$ cat src/rtl/vending_if.sv
// vending_if -- request/stock/status bundle of the vending mechanism.
//   master : drives serve/change requests, refill data and error clear.
//   slave  : the mechanism; returns done pulses, stock levels, empty flags
//            and sticky error bits.
// With VENDING_MECH_STATS_EN defined, two 16-bit delivery counters are
// added to the bundle (stat_cans_r, stat_dimes_r).
interface vending_if #(
  parameter int STOCK_W = 8
);
  logic               serve_emit_irn_bru;
  logic               change_emit_dime;
  logic               refill_vld;
  logic [STOCK_W-1:0] refill_cans;
  logic [STOCK_W-1:0] refill_dimes;
  logic               err_clr;
  logic               serve_done_r;
  logic               change_done_r;
  logic [STOCK_W-1:0] cans_r;
  logic [STOCK_W-1:0] dimes_r;
  logic               cans_empty_r;
  logic               dimes_empty_r;
  logic [3:0]         err_r;
`ifdef VENDING_MECH_STATS_EN
  logic [15:0]        stat_cans_r;
  logic [15:0]        stat_dimes_r;
`endif

  modport master (
    output serve_emit_irn_bru, change_emit_dime, refill_vld,
           refill_cans, refill_dimes, err_clr,
    input  serve_done_r, change_done_r, cans_r, dimes_r,
           cans_empty_r, dimes_empty_r, err_r
`ifdef VENDING_MECH_STATS_EN
    , input stat_cans_r, stat_dimes_r
`endif
  );

  modport slave (
    input  serve_emit_irn_bru, change_emit_dime, refill_vld,
           refill_cans, refill_dimes, err_clr,
    output serve_done_r, change_done_r, cans_r, dimes_r,
           cans_empty_r, dimes_empty_r, err_r
`ifdef VENDING_MECH_STATS_EN
    , output stat_cans_r, stat_dimes_r
`endif
  );
endinterface

$ cat src/rtl/vending_mech.sv
// vending_mech -- can dispenser / dime changer with stock tracking.
// Two independent IDLE/BUSY/DONE channels (serve, change). A request
// sampled in cycle T gives a one-cycle done pulse in cycle T+LAT. While a
// channel is in DONE its stock counter decrements (never below 0); a DONE
// at zero stock still pulses but sets the sticky empty error. Requests
// arriving while a channel is BUSY/DONE are dropped and flagged as overrun.
// Ports: clk, rst (async, active-high), bus (vending_if.slave).
// Parameters: SERVE_LAT, CHANGE_LAT (1..15), STOCK_W.
// Optional: define VENDING_MECH_STATS_EN for saturating delivery counters.
module vending_mech #(
  parameter int SERVE_LAT  = 4,
  parameter int CHANGE_LAT = 2,
  parameter int STOCK_W    = 8
) (
  input logic       clk,
  input logic       rst,
  vending_if.slave  bus
);

  typedef enum logic [1:0] {IDLE = 2'd0, BUSY = 2'd1, DONE = 2'd2} ch_state_t;

  localparam logic [3:0]         S_LOAD = 4'(SERVE_LAT - 1);
  localparam logic [3:0]         C_LOAD = 4'(CHANGE_LAT - 1);
  localparam logic [STOCK_W-1:0] ONE    = STOCK_W'(1);

  ch_state_t          s_state_q, s_state_d, c_state_q, c_state_d;
  logic [3:0]         s_tmr_q, s_tmr_d, c_tmr_q, c_tmr_d;
  logic               s_done_q, c_done_q;
  logic               s_ovr, c_ovr;
  logic               s_fire, c_fire, s_dry, c_dry;
  logic [STOCK_W-1:0] cans_q, cans_d, dimes_q, dimes_d;
  logic               cans_empty_q, dimes_empty_q;
  logic [3:0]         err_q, err_d;

  // Channel next-state. Timer counts down from LAT-1; the cycle it would
  // reach 0 is the transition into DONE, which lands done in cycle T+LAT.
  always_comb begin
    s_state_d = s_state_q;
    s_tmr_d   = s_tmr_q;
    s_ovr     = 1'b0;
    case (s_state_q)
      IDLE: if (bus.serve_emit_irn_bru) begin
        if (SERVE_LAT == 1) begin
          s_state_d = DONE;
        end else begin
          s_state_d = BUSY;
          s_tmr_d   = S_LOAD;
        end
      end
      BUSY: begin
        s_ovr   = bus.serve_emit_irn_bru;
        s_tmr_d = s_tmr_q - 4'd1;
        if (s_tmr_q == 4'd1) s_state_d = DONE;
      end
      DONE: begin
        s_ovr     = bus.serve_emit_irn_bru;
        s_state_d = IDLE;
      end
      default: s_state_d = IDLE;
    endcase
  end

  always_comb begin
    c_state_d = c_state_q;
    c_tmr_d   = c_tmr_q;
    c_ovr     = 1'b0;
    case (c_state_q)
      IDLE: if (bus.change_emit_dime) begin
        if (CHANGE_LAT == 1) begin
          c_state_d = DONE;
        end else begin
          c_state_d = BUSY;
          c_tmr_d   = C_LOAD;
        end
      end
      BUSY: begin
        c_ovr   = bus.change_emit_dime;
        c_tmr_d = c_tmr_q - 4'd1;
        if (c_tmr_q == 4'd1) c_state_d = DONE;
      end
      DONE: begin
        c_ovr     = bus.change_emit_dime;
        c_state_d = IDLE;
      end
      default: c_state_d = IDLE;
    endcase
  end

  // Stock update: refill wins over the DONE-cycle decrement; a DONE at
  // zero stock leaves the counter at 0 and raises the empty error.
  always_comb begin
    s_fire  = (s_state_q == DONE);
    c_fire  = (c_state_q == DONE);
    s_dry   = s_fire && (cans_q == '0);
    c_dry   = c_fire && (dimes_q == '0);
    cans_d  = cans_q;
    dimes_d = dimes_q;
    if (bus.refill_vld) begin
      cans_d  = bus.refill_cans;
      dimes_d = bus.refill_dimes;
    end else begin
      if (s_fire && !s_dry) cans_d  = cans_q - ONE;
      if (c_fire && !c_dry) dimes_d = dimes_q - ONE;
    end
    // New error events are OR-ed after the clear so a same-cycle set wins.
    err_d = (bus.err_clr ? 4'b0000 : err_q) | {c_ovr, s_ovr, c_dry, s_dry};
  end

  always_ff @(posedge clk or posedge rst) begin
    if (rst) begin
      s_state_q     <= IDLE;
      c_state_q     <= IDLE;
      s_tmr_q       <= 4'd0;
      c_tmr_q       <= 4'd0;
      s_done_q      <= 1'b0;
      c_done_q      <= 1'b0;
      cans_q        <= '0;
      dimes_q       <= '0;
      cans_empty_q  <= 1'b1;
      dimes_empty_q <= 1'b1;
      err_q         <= 4'b0000;
    end else begin
      s_state_q     <= s_state_d;
      c_state_q     <= c_state_d;
      s_tmr_q       <= s_tmr_d;
      c_tmr_q       <= c_tmr_d;
      s_done_q      <= (s_state_d == DONE);
      c_done_q      <= (c_state_d == DONE);
      cans_q        <= cans_d;
      dimes_q       <= dimes_d;
      cans_empty_q  <= (cans_d == '0);
      dimes_empty_q <= (dimes_d == '0);
      err_q         <= err_d;
    end
  end

  assign bus.serve_done_r  = s_done_q;
  assign bus.change_done_r = c_done_q;
  assign bus.cans_r        = cans_q;
  assign bus.dimes_r       = dimes_q;
  assign bus.cans_empty_r  = cans_empty_q;
  assign bus.dimes_empty_r = dimes_empty_q;
  assign bus.err_r         = err_q;

`ifdef VENDING_MECH_STATS_EN
  function automatic logic [15:0] sat_inc(input logic [15:0] v);
    return (v == 16'hFFFF) ? v : v + 16'd1;
  endfunction

  logic [15:0] stat_c_q, stat_d_q;

  always_ff @(posedge clk or posedge rst) begin
    if (rst) begin
      stat_c_q <= 16'd0;
      stat_d_q <= 16'd0;
    end else begin
      if (s_fire && !s_dry) stat_c_q <= sat_inc(stat_c_q);
      if (c_fire && !c_dry) stat_d_q <= sat_inc(stat_d_q);
    end
  end

  assign bus.stat_cans_r  = stat_c_q;
  assign bus.stat_dimes_r = stat_d_q;
`endif

endmodule

$ cat src/flat_wrapper.sv
// flat-port wrapper written by rule: the top's interface ports become plain ports
module vending_mech_flat 
#(
  parameter int SERVE_LAT  = 4,
  parameter int CHANGE_LAT = 2,
  parameter int STOCK_W    = 8
)
  (clk, rst, bus_serve_emit_irn_bru, bus_change_emit_dime, bus_refill_vld, bus_refill_cans, bus_refill_dimes, bus_err_clr, bus_serve_done_r, bus_change_done_r, bus_cans_r, bus_dimes_r, bus_cans_empty_r, bus_dimes_empty_r, bus_err_r);
  vending_if #(.STOCK_W(STOCK_W)) bus_i ();
  input logic clk;
  input logic rst;
  input wire logic [$bits(bus_i.serve_emit_irn_bru)-1:0] bus_serve_emit_irn_bru;
  input wire logic [$bits(bus_i.change_emit_dime)-1:0] bus_change_emit_dime;
  input wire logic [$bits(bus_i.refill_vld)-1:0] bus_refill_vld;
  input wire logic [$bits(bus_i.refill_cans)-1:0] bus_refill_cans;
  input wire logic [$bits(bus_i.refill_dimes)-1:0] bus_refill_dimes;
  input wire logic [$bits(bus_i.err_clr)-1:0] bus_err_clr;
  output wire logic [$bits(bus_i.serve_done_r)-1:0] bus_serve_done_r;
  output wire logic [$bits(bus_i.change_done_r)-1:0] bus_change_done_r;
  output wire logic [$bits(bus_i.cans_r)-1:0] bus_cans_r;
  output wire logic [$bits(bus_i.dimes_r)-1:0] bus_dimes_r;
  output wire logic [$bits(bus_i.cans_empty_r)-1:0] bus_cans_empty_r;
  output wire logic [$bits(bus_i.dimes_empty_r)-1:0] bus_dimes_empty_r;
  output wire logic [$bits(bus_i.err_r)-1:0] bus_err_r;
  assign bus_i.serve_emit_irn_bru = bus_serve_emit_irn_bru;
  assign bus_i.change_emit_dime = bus_change_emit_dime;
  assign bus_i.refill_vld = bus_refill_vld;
  assign bus_i.refill_cans = bus_refill_cans;
  assign bus_i.refill_dimes = bus_refill_dimes;
  assign bus_i.err_clr = bus_err_clr;
  assign bus_serve_done_r = bus_i.serve_done_r;
  assign bus_change_done_r = bus_i.change_done_r;
  assign bus_cans_r = bus_i.cans_r;
  assign bus_dimes_r = bus_i.dimes_r;
  assign bus_cans_empty_r = bus_i.cans_empty_r;
  assign bus_dimes_empty_r = bus_i.dimes_empty_r;
  assign bus_err_r = bus_i.err_r;
  vending_mech #(.SERVE_LAT(SERVE_LAT), .CHANGE_LAT(CHANGE_LAT), .STOCK_W(STOCK_W)) u_core (.clk(clk), .rst(rst), .bus(bus_i));
endmodule
$ cat config.mk
export PLATFORM = asap7
export DESIGN_NAME = vending_mech_flat
export DESIGN_NICKNAME = d
export VERILOG_FILES = /design/src/rtl/vending_if.sv /design/src/rtl/vending_mech.sv /design/src/flat_wrapper.sv
export SDC_FILE = /design/constraint.sdc
export NUM_CORES = 1
export LEC_CHECK = 0
export BUFFER_PORTS_ARGS = -buffer_cell BUFx2_ASAP7_75t_R
export CELL_PAD_IN_SITES_DETAIL_PLACEMENT = 0
export CELL_PAD_IN_SITES_GLOBAL_PLACEMENT = 2
export CORE_AREA = 1 1 10 10.2
export CORNER = TC
export DETAILED_ROUTE_END_ITERATION = 10
export DIE_AREA = 0 0 11 11.2
export HOLD_SLACK_MARGIN = 15.0
export PLACE_DENSITY = 0.87
export SLEW_MARGIN = 20
export SYNTH_ARGS = -nofsm -noshare
export SYNTH_HDL_FRONTEND = slang
export SYNTH_SLANG_ARGS = --single-unit
$ cat constraint.sdc
# times in ps, capacitances in fF
create_clock -name clk -period 835 [get_ports clk]
set_clock_uncertainty 5 [all_clocks]
set_input_delay 41.75 -clock clk [delete_from_list [all_inputs] [get_ports clk]]
set_output_delay 41.75 -clock clk [all_outputs]
set_load 3 [all_outputs]
==> reports/metrics.yaml, run 1 <==
status: "finished, final reports clean"
synth_area_per_cell_um2: 0.136
cpMaxStageDelayCell: "INVx1"
die_area_um2: 123
synth_area_leaders: "DFFASRHQNx1 42%, INVx1 6.4%, NAND2x1 4.0%, AND2x2 3.4%, AO21x1 3.4%"
post-dp-hpwl_um: 462
irDropWorstVdd_uv: 895
drc: 0
syn_area_um2: 30.7
clock_sinks: 34
drive_gt1_frac: 0.350
port-buffer-count: 45
synth-seq-area-share: 0.420
grt_pass1_wl_um: 1020
antenna_left: 0
cp_common_cell: "OA211x2"
required_ps: 863
routedWlPerCell_um: 1.59
pin_count: 46
critPathLaunch: "bus_refill_vld"
path_clk_slew_ps: 33
die_w_um: 11
ys_ff_latch: 34
syn2layout_area_growth_pct: 26.3
hold_class: "in -> reg"
cp-end-kind: "flop"
reg2reg_to: "u_core.bus.dimes_empty_r"
switchingPower_uw: 75.0
synth_top_area_share: 0.420
routed_wirelength_um: 620
crit_fanout: 30
post_cts.repair.setup_buffers: 0
drt_pre_antenna_iters: 3
hold_depth: 4
cts_resized: 0
cts_buffers: 5
whs_ps: 19.6
p_leak_uw: 0.0244
initial_core_util: 0.384
period_needed_ps: 341
slew_violations: 0
p_comb_frac: 0.415
async_flop_share: 1.00
p_int_uw: 115
viasPerCell: 5.92
reg2reg_slack_ps: 505
drt_iter0_drc: 66
core-area_um2: 79.9
arrival_ps: 369
ys_warn_count: 1
clk_latency_ps: 53
relSlewSlack: 0.573
synthesis.instances: 225
reg2reg_from: "u_core.bus.dimes_r[5]"
path_cells: "BUFx2, INVx1, OA211x2, AOI211x1, OA211x2, AND4x1, AND4x2"
row_count: 33
path_class: "in -> reg"
fmax_mhz: 2940
nets: 344
rsz0062_at_grt: "false"
track_usage: 0.0644
fin_crit_sh: 0.408
power_frac_clock: 0.178
hold_viol_final: 0
routed-via-count: 2302
diodes: 0
startpoint_type: "primary input"
grt_max_degree: 35
clock_path_buffers: 2
min_to: "u_core.bus.cans_r[2]"
htree_levels: 2
fillerInstances: 497
worstHoldStart: "bus_refill_cans[2]"
synth.distinct_cells: 40
cts_tree: "built"
swShare: 0.396
power_density_nw_per_um2: 4890
rr_worst_depth: 6
power_frac_seq: 0.406
root_buffer: "BUFx2"
synth_top_flop_cell: "DFFASRHQNx1"
critPathMaxStageDelay_ps: 77
grt_pass1_vias: 2182
grt.overflow.total: 0
dieHeight_um: 11.2
gp_congestion: 0.526
yosys.area.top_type: "DFFASRHQNx1"
setup_viol_count_final: 0
finalSetupTns_ps: 0
worstMarginPinSlew_ps: 137
drv_cap: 0
==> state kept, by name (all words and copies together) (netlist names) <==
signal,cells
u_core.s_tmr_q,4
u_core.bus.dimes_r,8
u_core.bus.change_done_r,1
u_core.s_state_q,1
u_core.bus.serve_done_r,1
u_core.c_tmr_q,4
u_core.bus.cans_r,8
u_core.bus.dimes_empty_r,1
u_core.bus.cans_empty_r,1
u_core.bus.err_r,4
u_core.c_state_q,1
==> worst max-delay path by stage <==
stage	end	cells after the start
5_1_grt	u_core.bus.cans_empty_r	7
4_1_cts	u_core.bus.cans_empty_r	7
6_report	u_core.bus.cans_empty_r	7
2_1_floorplan	u_core.bus.cans_empty_r	7
3_5_place_dp	u_core.bus.cans_empty_r	7
3_3_place_gp	u_core.bus.cans_empty_r	7
==> kinds of logic after synthesis <==
kind of cell	share of synthesized area
other	0.00143
AND/OR/NAND/NOR	0.276
flip-flops	0.420
buffers and inverters	0.104
AO/OA/AOI/OAI	0.178
XOR/XNOR	0.0209
==> power groups by stage <==
| stage | sequential [uW] | clock, uW | combinational (uW) |
|---|---|---|---|
| floorplan | 70.6 | 0 | 72.3 |
| global placement | 78.5 | 0 | 76.1 |
| detailed placement | 78.5 | 0 | 76.5 |
| CTS | 77.1 | 34.7 | 78.7 |
| global route | 78.6 | 36.1 | 83.3 |
| finish | 77.0 | 33.8 | 78.7 |
==> worst max-delay path, delay by kind of cell <==
| family | cells | cell delay [ps] |
|---|---|---|
| AO/OA/AOI/OAI | 3 | 113 |
| buffers and inverters | 2 | 140 |
| AND/OR/NAND/NOR | 2 | 67 |
==> area by class of cell <==
| cell class | instances | area, um^2 | share of cell area |
|---|---|---|---|
| clock inverters | 1 | 0.0729 | 0.00188 |
| flip-flops and latches | 34 | 12.9 | 0.333 |
| tie cells | 34 | 1.49 | 0.0384 |
| repair buffers | 67 | 4.90 | 0.126 |
| clock buffers | 7 | 0.773 | 0.0199 |
| inverters | 47 | 2.14 | 0.0553 |
| multi-input cells | 133 | 14.6 | 0.376 |
| well taps | 66 | 1.92 | 0.0497 |
==> cell usage after synthesis (2+ instances only) <==
cell type    number
AND2x2           12
AND3x1           11
AND4x1            8
AND4x2            2
AND5x1            4
AND5x2            2
AO21x1           12
AO22x1            2
AOI211x1          2
AOI21x1           3
BUFx2             3
BUFx3             2
BUFx4f            3
BUFx6f            2
DFFASRHQNx1      34
INVx1            45
NAND2x1          14
NAND3x1           4
NOR2x1           12
NOR3x1            2
OA211x2           5
OA21x2            7
OAI21x1           7
OR3x1             8
OR5x1             2
XNOR2x2           3
==> metal layers <==
layer	GRT usage	vias up	share of wire	routed length, um
M1	-	913	-	-
M3	0.124	99	0.47	291
M6	0	0	0	0
M2	0.144	1261	0.41	253
M5	0.0237	0	0.048	30
M7	0	-	0	0
M4	0.0227	29	0.073	45
==> cells in the final DEF (no fill, tap or decap), types with 4 or more instances in the layout <==
cell and instances:
NAND2x1 14, AND3x1 11, AND4x1 8, AND2x2 12, DFFASRHQNx1 34, AND5x1 4
INVx1 45, OR3x1 8, OAI21x1 7, TIEHIx1 34, NAND3x1 4, BUFx2 71
OA21x2 7, AO21x1 12, OA211x2 5, NOR2x1 12
==> what timing repair did <==
| item | 4_1_cts | 5_1_grt |
|---|---|---|
| hold endpoints to repair | 19 | 5 |
| hold buffers | 17 | 4 |
| setup endpoints to repair | 0 | 0 |
==> metrics by stage <==
step                cell area (um^2)  setup slack, ps   util  total power, uW  cells
floorplan                       32.1              531      -              143    258
finish                          38.8              494  0.485              190    389
global route                    38.8              485  0.485              198    389
CTS                             38.5              497  0.482              190    385
detailed placement              36.4              439  0.455              155    360
global placement                36.4              444  0.455              155    360
No activity file was read; power rests on OpenSTA's default activity.
==> run 2, diff against run 1 <==
- ABC_AREA: default -> 1
- CORE_AREA: 1 1 10 10.2 -> 1 1 11 11.2
- DIE_AREA: 0 0 11 11.2 -> 0 0 12 12.2
- PLACE_DENSITY: 0.87 -> 0.79
- clock period: 835 -> 295 ps (I/O delays scaled with it)
==> run 2 against run 1 <==
  * Register-to-register slack got worse by 490 ps
  * Sequential share of layout area fell by 4.6 points
  * Die area rose by 19%
  * Flip-flop and latch count did not move
  * Combinational power rose to 3.3 times the previous value
  * Clock-buffer cell count fell by 2
  * Synthesized cell count rose by 8.4%
  * Routed wire length rose by 7.1%
  * Total power rose to 2.8 times the previous value
  * Sequential power rose to 2.6 times the previous value
  * Setup slack got worse by 480 ps
==> reports/metrics.yaml, run 2 <==
status: "finished, final reports clean"
setup_viol_count_final: 0  # unchanged
relSlewSlack: 0.723  # +0.150
routedWlPerCell_um: 1.39  # -12%
setup_ws_ps: 16.6  # -478 ps
post-dp-hpwl_um: 513  # +11%
slew_violations: 0  # unchanged
p_leak_uw: 0.0299  # +22%
drt_iter0_drc: 43  # -35%
reg2reg_slack_ps: 17  # -488 ps
drc: 0  # unchanged
reg2reg_from: "u_core.s_state_q[0]"
hold_viol_final: 0  # unchanged
synth_area_leaders: "DFFASRHQNx1 40%, AOI21x1 6.9%, NOR2x1 6.8%, OAI21x1 6.5%, INVx1 6.1%"
hold_depth: 4  # unchanged
pin_count: 46  # unchanged
syn2layout_area_growth_pct: 40.1
hold_buffers: 64  # +47
clk_latency_ps: 54  # about the same
grt-busiest-layer: "M2"
drt_pre_antenna_iters: 4  # +1
nets: 423  # +23%
arrival_ps: 311  # -58 ps
gp_congestion: 0.489  # -7.1%
grt_use_m4: 0.0206  # -0.00214
required_ps: 328  # -536 ps
rr_worst_depth: 9  # +3
port-buffer-count: 45  # unchanged
die_area_um2: 146  # +19%
reg2reg_to: "u_core.bus.cans_r[5]"
fin_crit_sh: 0.944
hold_class: "in -> reg"
rsz0062_at_grt: "false"
synth-seq-area-share: 0.402  # -0.0182
synth_top_flop_cell: "DFFASRHQNx1"
grt_max_degree: 17  # -51%
dp_slack_ps: 24.5  # -415 ps
antenna_left: 0  # unchanged
period_needed_ps: 278
path_clk_slew_ps: 39  # +5 ps
track_usage: 0.0586  # -0.00578
routed-via-count: 2570  # +12%
startpoint_type: "flop"
cts_buffers: 5  # unchanged
grt_pass1_wl_um: 1130  # +11%
routed_wirelength_um: 664  # +7.1%
m3_usage: 0.116  # -0.00876
synth.distinct_cells: 28  # -30%
clock_sinks: 34  # unchanged
whs_ps: 15.7  # -3.89 ps
row_count: 37  # +12%
dieHeight_um: 12.2  # +8.9%
diodes: 0  # unchanged
die_w_um: 12  # +9.1%
ys_warn_count: 1  # unchanged
cts_tree: "built"
path_class: "reg -> reg"
core-area_um2: 99.3  # +24%
drv_cap: 0  # unchanged
clock_path_buffers: 2  # unchanged
async_flop_share: 1.00  # unchanged
grt_pass1_vias: 2453  # +12%
grt.m2_usage: 0.133  # -0.0118
yosys.area.top_type: "DFFASRHQNx1"
cp-end-kind: "flop"
cts_resized: 0  # unchanged
htree_levels: 2  # unchanged
fmax_mhz: 3590
layout_commonest_cell: "BUFx2"
ys_ff_latch: 34  # unchanged
power_uw: 536  # +180%
root_buffer: "BUFx2"
viasPerCell: 5.40  # -8.8%
initial_core_util: 0.323  # -0.0611
drive_gt1_frac: 0.425  # +0.0755
synth_top_area_share: 0.402  # -0.0182
final_core_util: 0.453  # -0.0327
irDropWorstVdd_uv: 4160  # +360%
power_density_nw_per_um2: 11900  # +140%
finalSetupTns_ps: 0  # unchanged
synth_common_cells: "45 x INVx1, 34 x DFFASRHQNx1, 25 x NOR2x1"
crit_fanout: 5  # -83%
grt.overflow.total: 0  # unchanged
post_cts.repair.setup_buffers: 0  # unchanged
mostFrequentLayoutCells: "114 x BUFx2, 45 x INVx1, 34 x DFFASRHQNx1, 34 x TIEHIx1, 25 x NOR2x1"
syn_area_um2: 32.1  # +4.5%
worstHoldStart: "bus_refill_vld"
synth_area_per_cell_um2: 0.131  # -3.6%
min_to: "u_core.bus.dimes_r[1]"
synth_most_common_cell: "INVx1"
synthesis.instances: 244  # +8.4%
worstMarginPinSlew_ps: 88.5  # -48.1 ps
-- run 2: cell types whose count changed after synthesis, moves of 3 or more --
cell | previous run | this run
NAND2x2 | 0 | 7
OAI21x1 | 7 | 18
NAND2x1 | 14 | 20
OR3x1 | 8 | 1
OA211x2 | 5 | 0
XNOR2x2 | 3 | 0
NOR2x1 | 12 | 25
AND5x1 | 4 | 1
NOR2x2 | 0 | 5
AND4x1 | 8 | 0
AOI21x1 | 3 | 19
AND3x1 | 11 | 8
-- run 2: how the worst max path moves through the flow --
stage	start	end	cells past startpoint
finish	u_core.s_state_q[0]	u_core.bus.cans_r[5]	9
global route	u_core.s_state_q[0]	u_core.bus.cans_r[5]	9
CTS	u_core.s_state_q[0]	u_core.bus.cans_r[5]	9
detailed placement	u_core.bus.cans_r[2]	u_core.bus.cans_empty_r	9
global placement	u_core.bus.dimes_r[3]	u_core.bus.dimes_empty_r	8
floorplan	u_core.bus.cans_r[0]	u_core.bus.cans_empty_r	9
-- run 2: cells by family after synthesis --
family | share of synthesized area
simple gates | 0.279
buf+inv | 0.0828
flops | 0.402
compound gates | 0.215
other cells | 0.00136
xor+xnor | 0.0205
-- run 2: layout make-up --
cell class                      count  area, um^2
Clock inverter                      3       0.248
Clock buffer                        5       0.365
Tap cell                           74        2.16
Sequential cell                    34        12.9
Tie cell                           34        1.49
Multi-Input combinational cell    155        16.5
Fill cell                         579        54.3
Timing Repair Buffer              121        9.00
Inverter                           50        2.30
-- run 2: report_power, final --
part | switching, uW | total [uW] | internal, uW
sequential | 36.9 | 200 | 164
combinational | 142 | 261 | 120
clock | 52.3 | 74.6 | 22.3
total | 231 | 536 | 306
-- run 2: critical path: stages, from the launching register on --
cell	delay [ps]
DFFASRHQNx1	78
INVx1	25
NOR2x2	22
INVx2	17
AOI21x1	27
OAI21x1	18
NAND2x1	17
AOI21x1	15
BUFx2	27
INVx1	8
-- run 2: layer usage --
layer | share of wire | wire length [um] | up-vias
M7 | 0 | 0 | -
M6 | 0 | 0 | 0
M5 | 0.035 | 23 | 0
M4 | 0.069 | 46 | 25
M3 | 0.49 | 323 | 96
M2 | 0.41 | 271 | 1406
M1 | - | - | 1043
-- run 2: per-stage QoR --
step | std cells | area [um^2]
after floorplan | 277 | 33.5
after global placement | 404 | 39.6
after detailed placement | 404 | 39.6
after CTS | 476 | 44.9
after global routing | 476 | 44.9
final | 476 | 44.9
==> run 3, diff against run 2 <==
- CORE_AREA: 1 1 11 11.2 -> 1 1 10.2 10.4
- DIE_AREA: 0 0 12 12.2 -> 0 0 11.2 11.4
- PLACE_DENSITY: 0.79 -> 0.87
- clock period: 295 -> 325 ps (I/O delays scaled with it)
==> run 3 against run 2 <==
  * Critical endpoint is now u_core.bus.cans_empty_r
  * Global-route usage up 0.59 points
  * Largest power group unchanged
  * Clock-buffer cell count up 2
  * Non-clock buffer count down 15
  * Setup slack better by 21 ps
  * Register-to-register slack better by 21 ps
==> reports/metrics.yaml, run 3 (synthesis gave the netlist of run 2 again) <==
layout_commonest_cell: "BUFx2"
antenna_left: 0  # unchanged
path_class: "reg -> reg"
startpoint_type: "flop"
post_dp_cell_area_um2: 38.8  # -2.2%
htree_levels: 2  # unchanged
row_count: 34  # -8.1%
post-dp-hpwl_um: 482  # -6.1%
cp-end-kind: "flop"
dieHeight_um: 11.4  # -6.6%
period_needed_ps: 287  # +8.54 ps
viasPerCell: 5.44  # +0.71%
cp_num_buf_inv: 0  # -4
crit_fanout: 5  # unchanged
fmax_mhz: 3490  # -3.0%
crit_family: "simple AND/OR/NAND/NOR gates"
die_w_um: 11.2  # -6.7%
power_uw: 496  # -7.6%
port-buffer-count: 45  # unchanged
pin_count: 46  # unchanged
drv_cap: 0  # unchanged
arrival_ps: 322  # +11 ps
track_usage: 0.0644  # +0.00587
root_buffer: "BUFx2"
post_cts.repair.setup_buffers: 0  # unchanged
cts_tree: "built"
grt_pass1_wl_um: 1070  # -4.5%
worstHoldStart: "bus_refill_vld"
reg2reg_to: "u_core.bus.cans_empty_r"
power_density_nw_per_um2: 11300  # -5.1%
setup_viol_count_final: 0  # unchanged
die_area_um2: 128  # -13%
mostFrequentLayoutCells: "107 x BUFx2, 45 x INVx1, 34 x DFFASRHQNx1, 34 x TIEHIx1, 25 x NOR2x1"
grt.overflow.total: 0  # unchanged
path_cells: "NAND2x2, NOR2x2, NAND2x1, NOR2x1, AOI21x1, OAI21x1, AOI21x1, NAND2x1, NOR2x1"
hold_viol_final: 0  # unchanged
gp_congestion: 0.513  # +4.9%
drt_iter0_drc: 44  # +2.3%
cts_buffers: 5  # unchanged
syn2layout_area_growth_pct: 36.5
reg2reg_from: "u_core.bus.cans_r[0]"
drc: 0  # unchanged
finalSetupTns_ps: 0  # unchanged
grt_pass1_vias: 2444  # -0.37%
irDropWorstVdd_uv: 3280  # -21%
hold_depth: 3  # -1
min_to: "u_core.bus.dimes_r[0]"
hold_class: "in -> reg"
reg2reg_slack_ps: 38  # +21 ps
path_clk_slew_ps: 34  # -5 ps
clock_sinks: 34  # unchanged
slew_violations: 0  # unchanged
rsz0062_at_grt: "false"
relSlewSlack: 0.554  # -0.169
required_ps: 361  # +33 ps
clk_latency_ps: 53  # about the same
nets: 408  # -3.5%
drive_gt1_frac: 0.403  # -0.0223
stdcell_area_um2: 43.8  # -2.6%
initial_core_util: 0.383  # +0.0597
fin_crit_sh: 0.883  # -0.0608
rr_worst_depth: 9  # unchanged
worstMarginPinSlew_ps: 143  # +54.2 ps
cpMaxStageDelayCell: "DFFASRHQNx1"
clock_path_buffers: 2  # unchanged
grt_max_degree: 18  # +1
routed_wirelength_um: 624  # -6.0%
drt_pre_antenna_iters: 3  # -1
routed-via-count: 2474  # -3.7%
status: "finished, final reports clean"
diodes: 0  # unchanged
p_leak_uw: 0.0289  # -3.5%
core-area_um2: 83.8  # -16%
critPathMaxStageDelay_ps: 86  # +8 ps
routedWlPerCell_um: 1.37  # -1.7%
[run 3: changes by cell type in the layout (fill, tap and decap cells not counted)]
cell / before / now
INVx3: 5 / 4
BUFx2: 114 / 107
INVx5: 1 / 0
BUFx3: 12 / 4
BUFx10: 0 / 2
[run 3: worst register-to-register path: stages (launching register included)]
cell         delay (ps)
DFFASRHQNx1          86
NAND2x2              38
NOR2x2               30
NAND2x1              22
NOR2x1               20
AOI21x1              18
OAI21x1              19
AOI21x1              16
NAND2x1              12
NOR2x1               10
[run 3: metal layers]
| layer | GRT usage | vias up | wire length [um] |
|---|---|---|---|
| M1 | - | 1012 | - |
| M2 | 0.144 | 1343 | 244 |
| M3 | 0.124 | 90 | 306 |
| M4 | 0.0257 | 29 | 46 |
| M5 | 0.0223 | 0 | 25 |
| M6 | 0 | 0 | 0 |
| M7 | 0 | - | 0 |
[run 3: through the flow]
step | util | cells | hold WS [ps] | setup slack [ps]
after detailed placement | 0.463 | 390 | 35.7 | 39.7
after global placement | 0.463 | 390 | 35.6 | 46.6
after floorplan | - | 277 | 17.4 | 56.9
after CTS | 0.522 | 455 | 15.4 | 36.8
final | 0.522 | 455 | 15.8 | 38.1
after global routing | 0.522 | 455 | 15.0 | 22.6
[run 3: power by group]
group / switching (uW) / internal (uW) / total, uW / leakage [uW]
clock: 44.2 / 42.6 / 86.8 / 0.00103
combinational: 124 / 101 / 225 / 0.0220
sequential: 35.9 / 149 / 185 / 0.00585
total: 204 / 292 / 496 / 0.0289
[run 3: cell type report]
type,count,area (um^2)
Clock buffer,7,0.773
Inverter,50,2.30
Timing Repair Buffer,106,7.79
Tie cell,34,1.49
Clock inverter,1,0.0729
Multi-Input combinational cell,155,16.5
Sequential cell,34,12.9
Tap cell,68,1.98
Fill cell,499,40.0
[run 3: how the worst max path moves through the flow]
| stage | to | slack, ps | cells after the start | start |
|---|---|---|---|---|
| 2_1_floorplan | u_core.bus.cans_empty_r | 57 | 9 | u_core.bus.cans_r[0] |
| 3_3_place_gp | u_core.bus.cans_empty_r | 47 | 9 | u_core.bus.cans_r[0] |
| 3_5_place_dp | u_core.bus.cans_empty_r | 40 | 9 | u_core.bus.cans_r[0] |
| 4_1_cts | u_core.bus.cans_empty_r | 37 | 9 | u_core.bus.cans_r[0] |
| 5_1_grt | u_core.bus.cans_empty_r | 23 | 9 | u_core.s_state_q[0] |
| 6_report | u_core.bus.cans_empty_r | 38 | 9 | u_core.bus.cans_r[0] |
[run 3: repair_timing]
action | 4_1_cts | 5_1_grt
endpoints found under the hold margin | 41 | 0
resized for setup | 0 | 0
hold buffers | 57 | 0
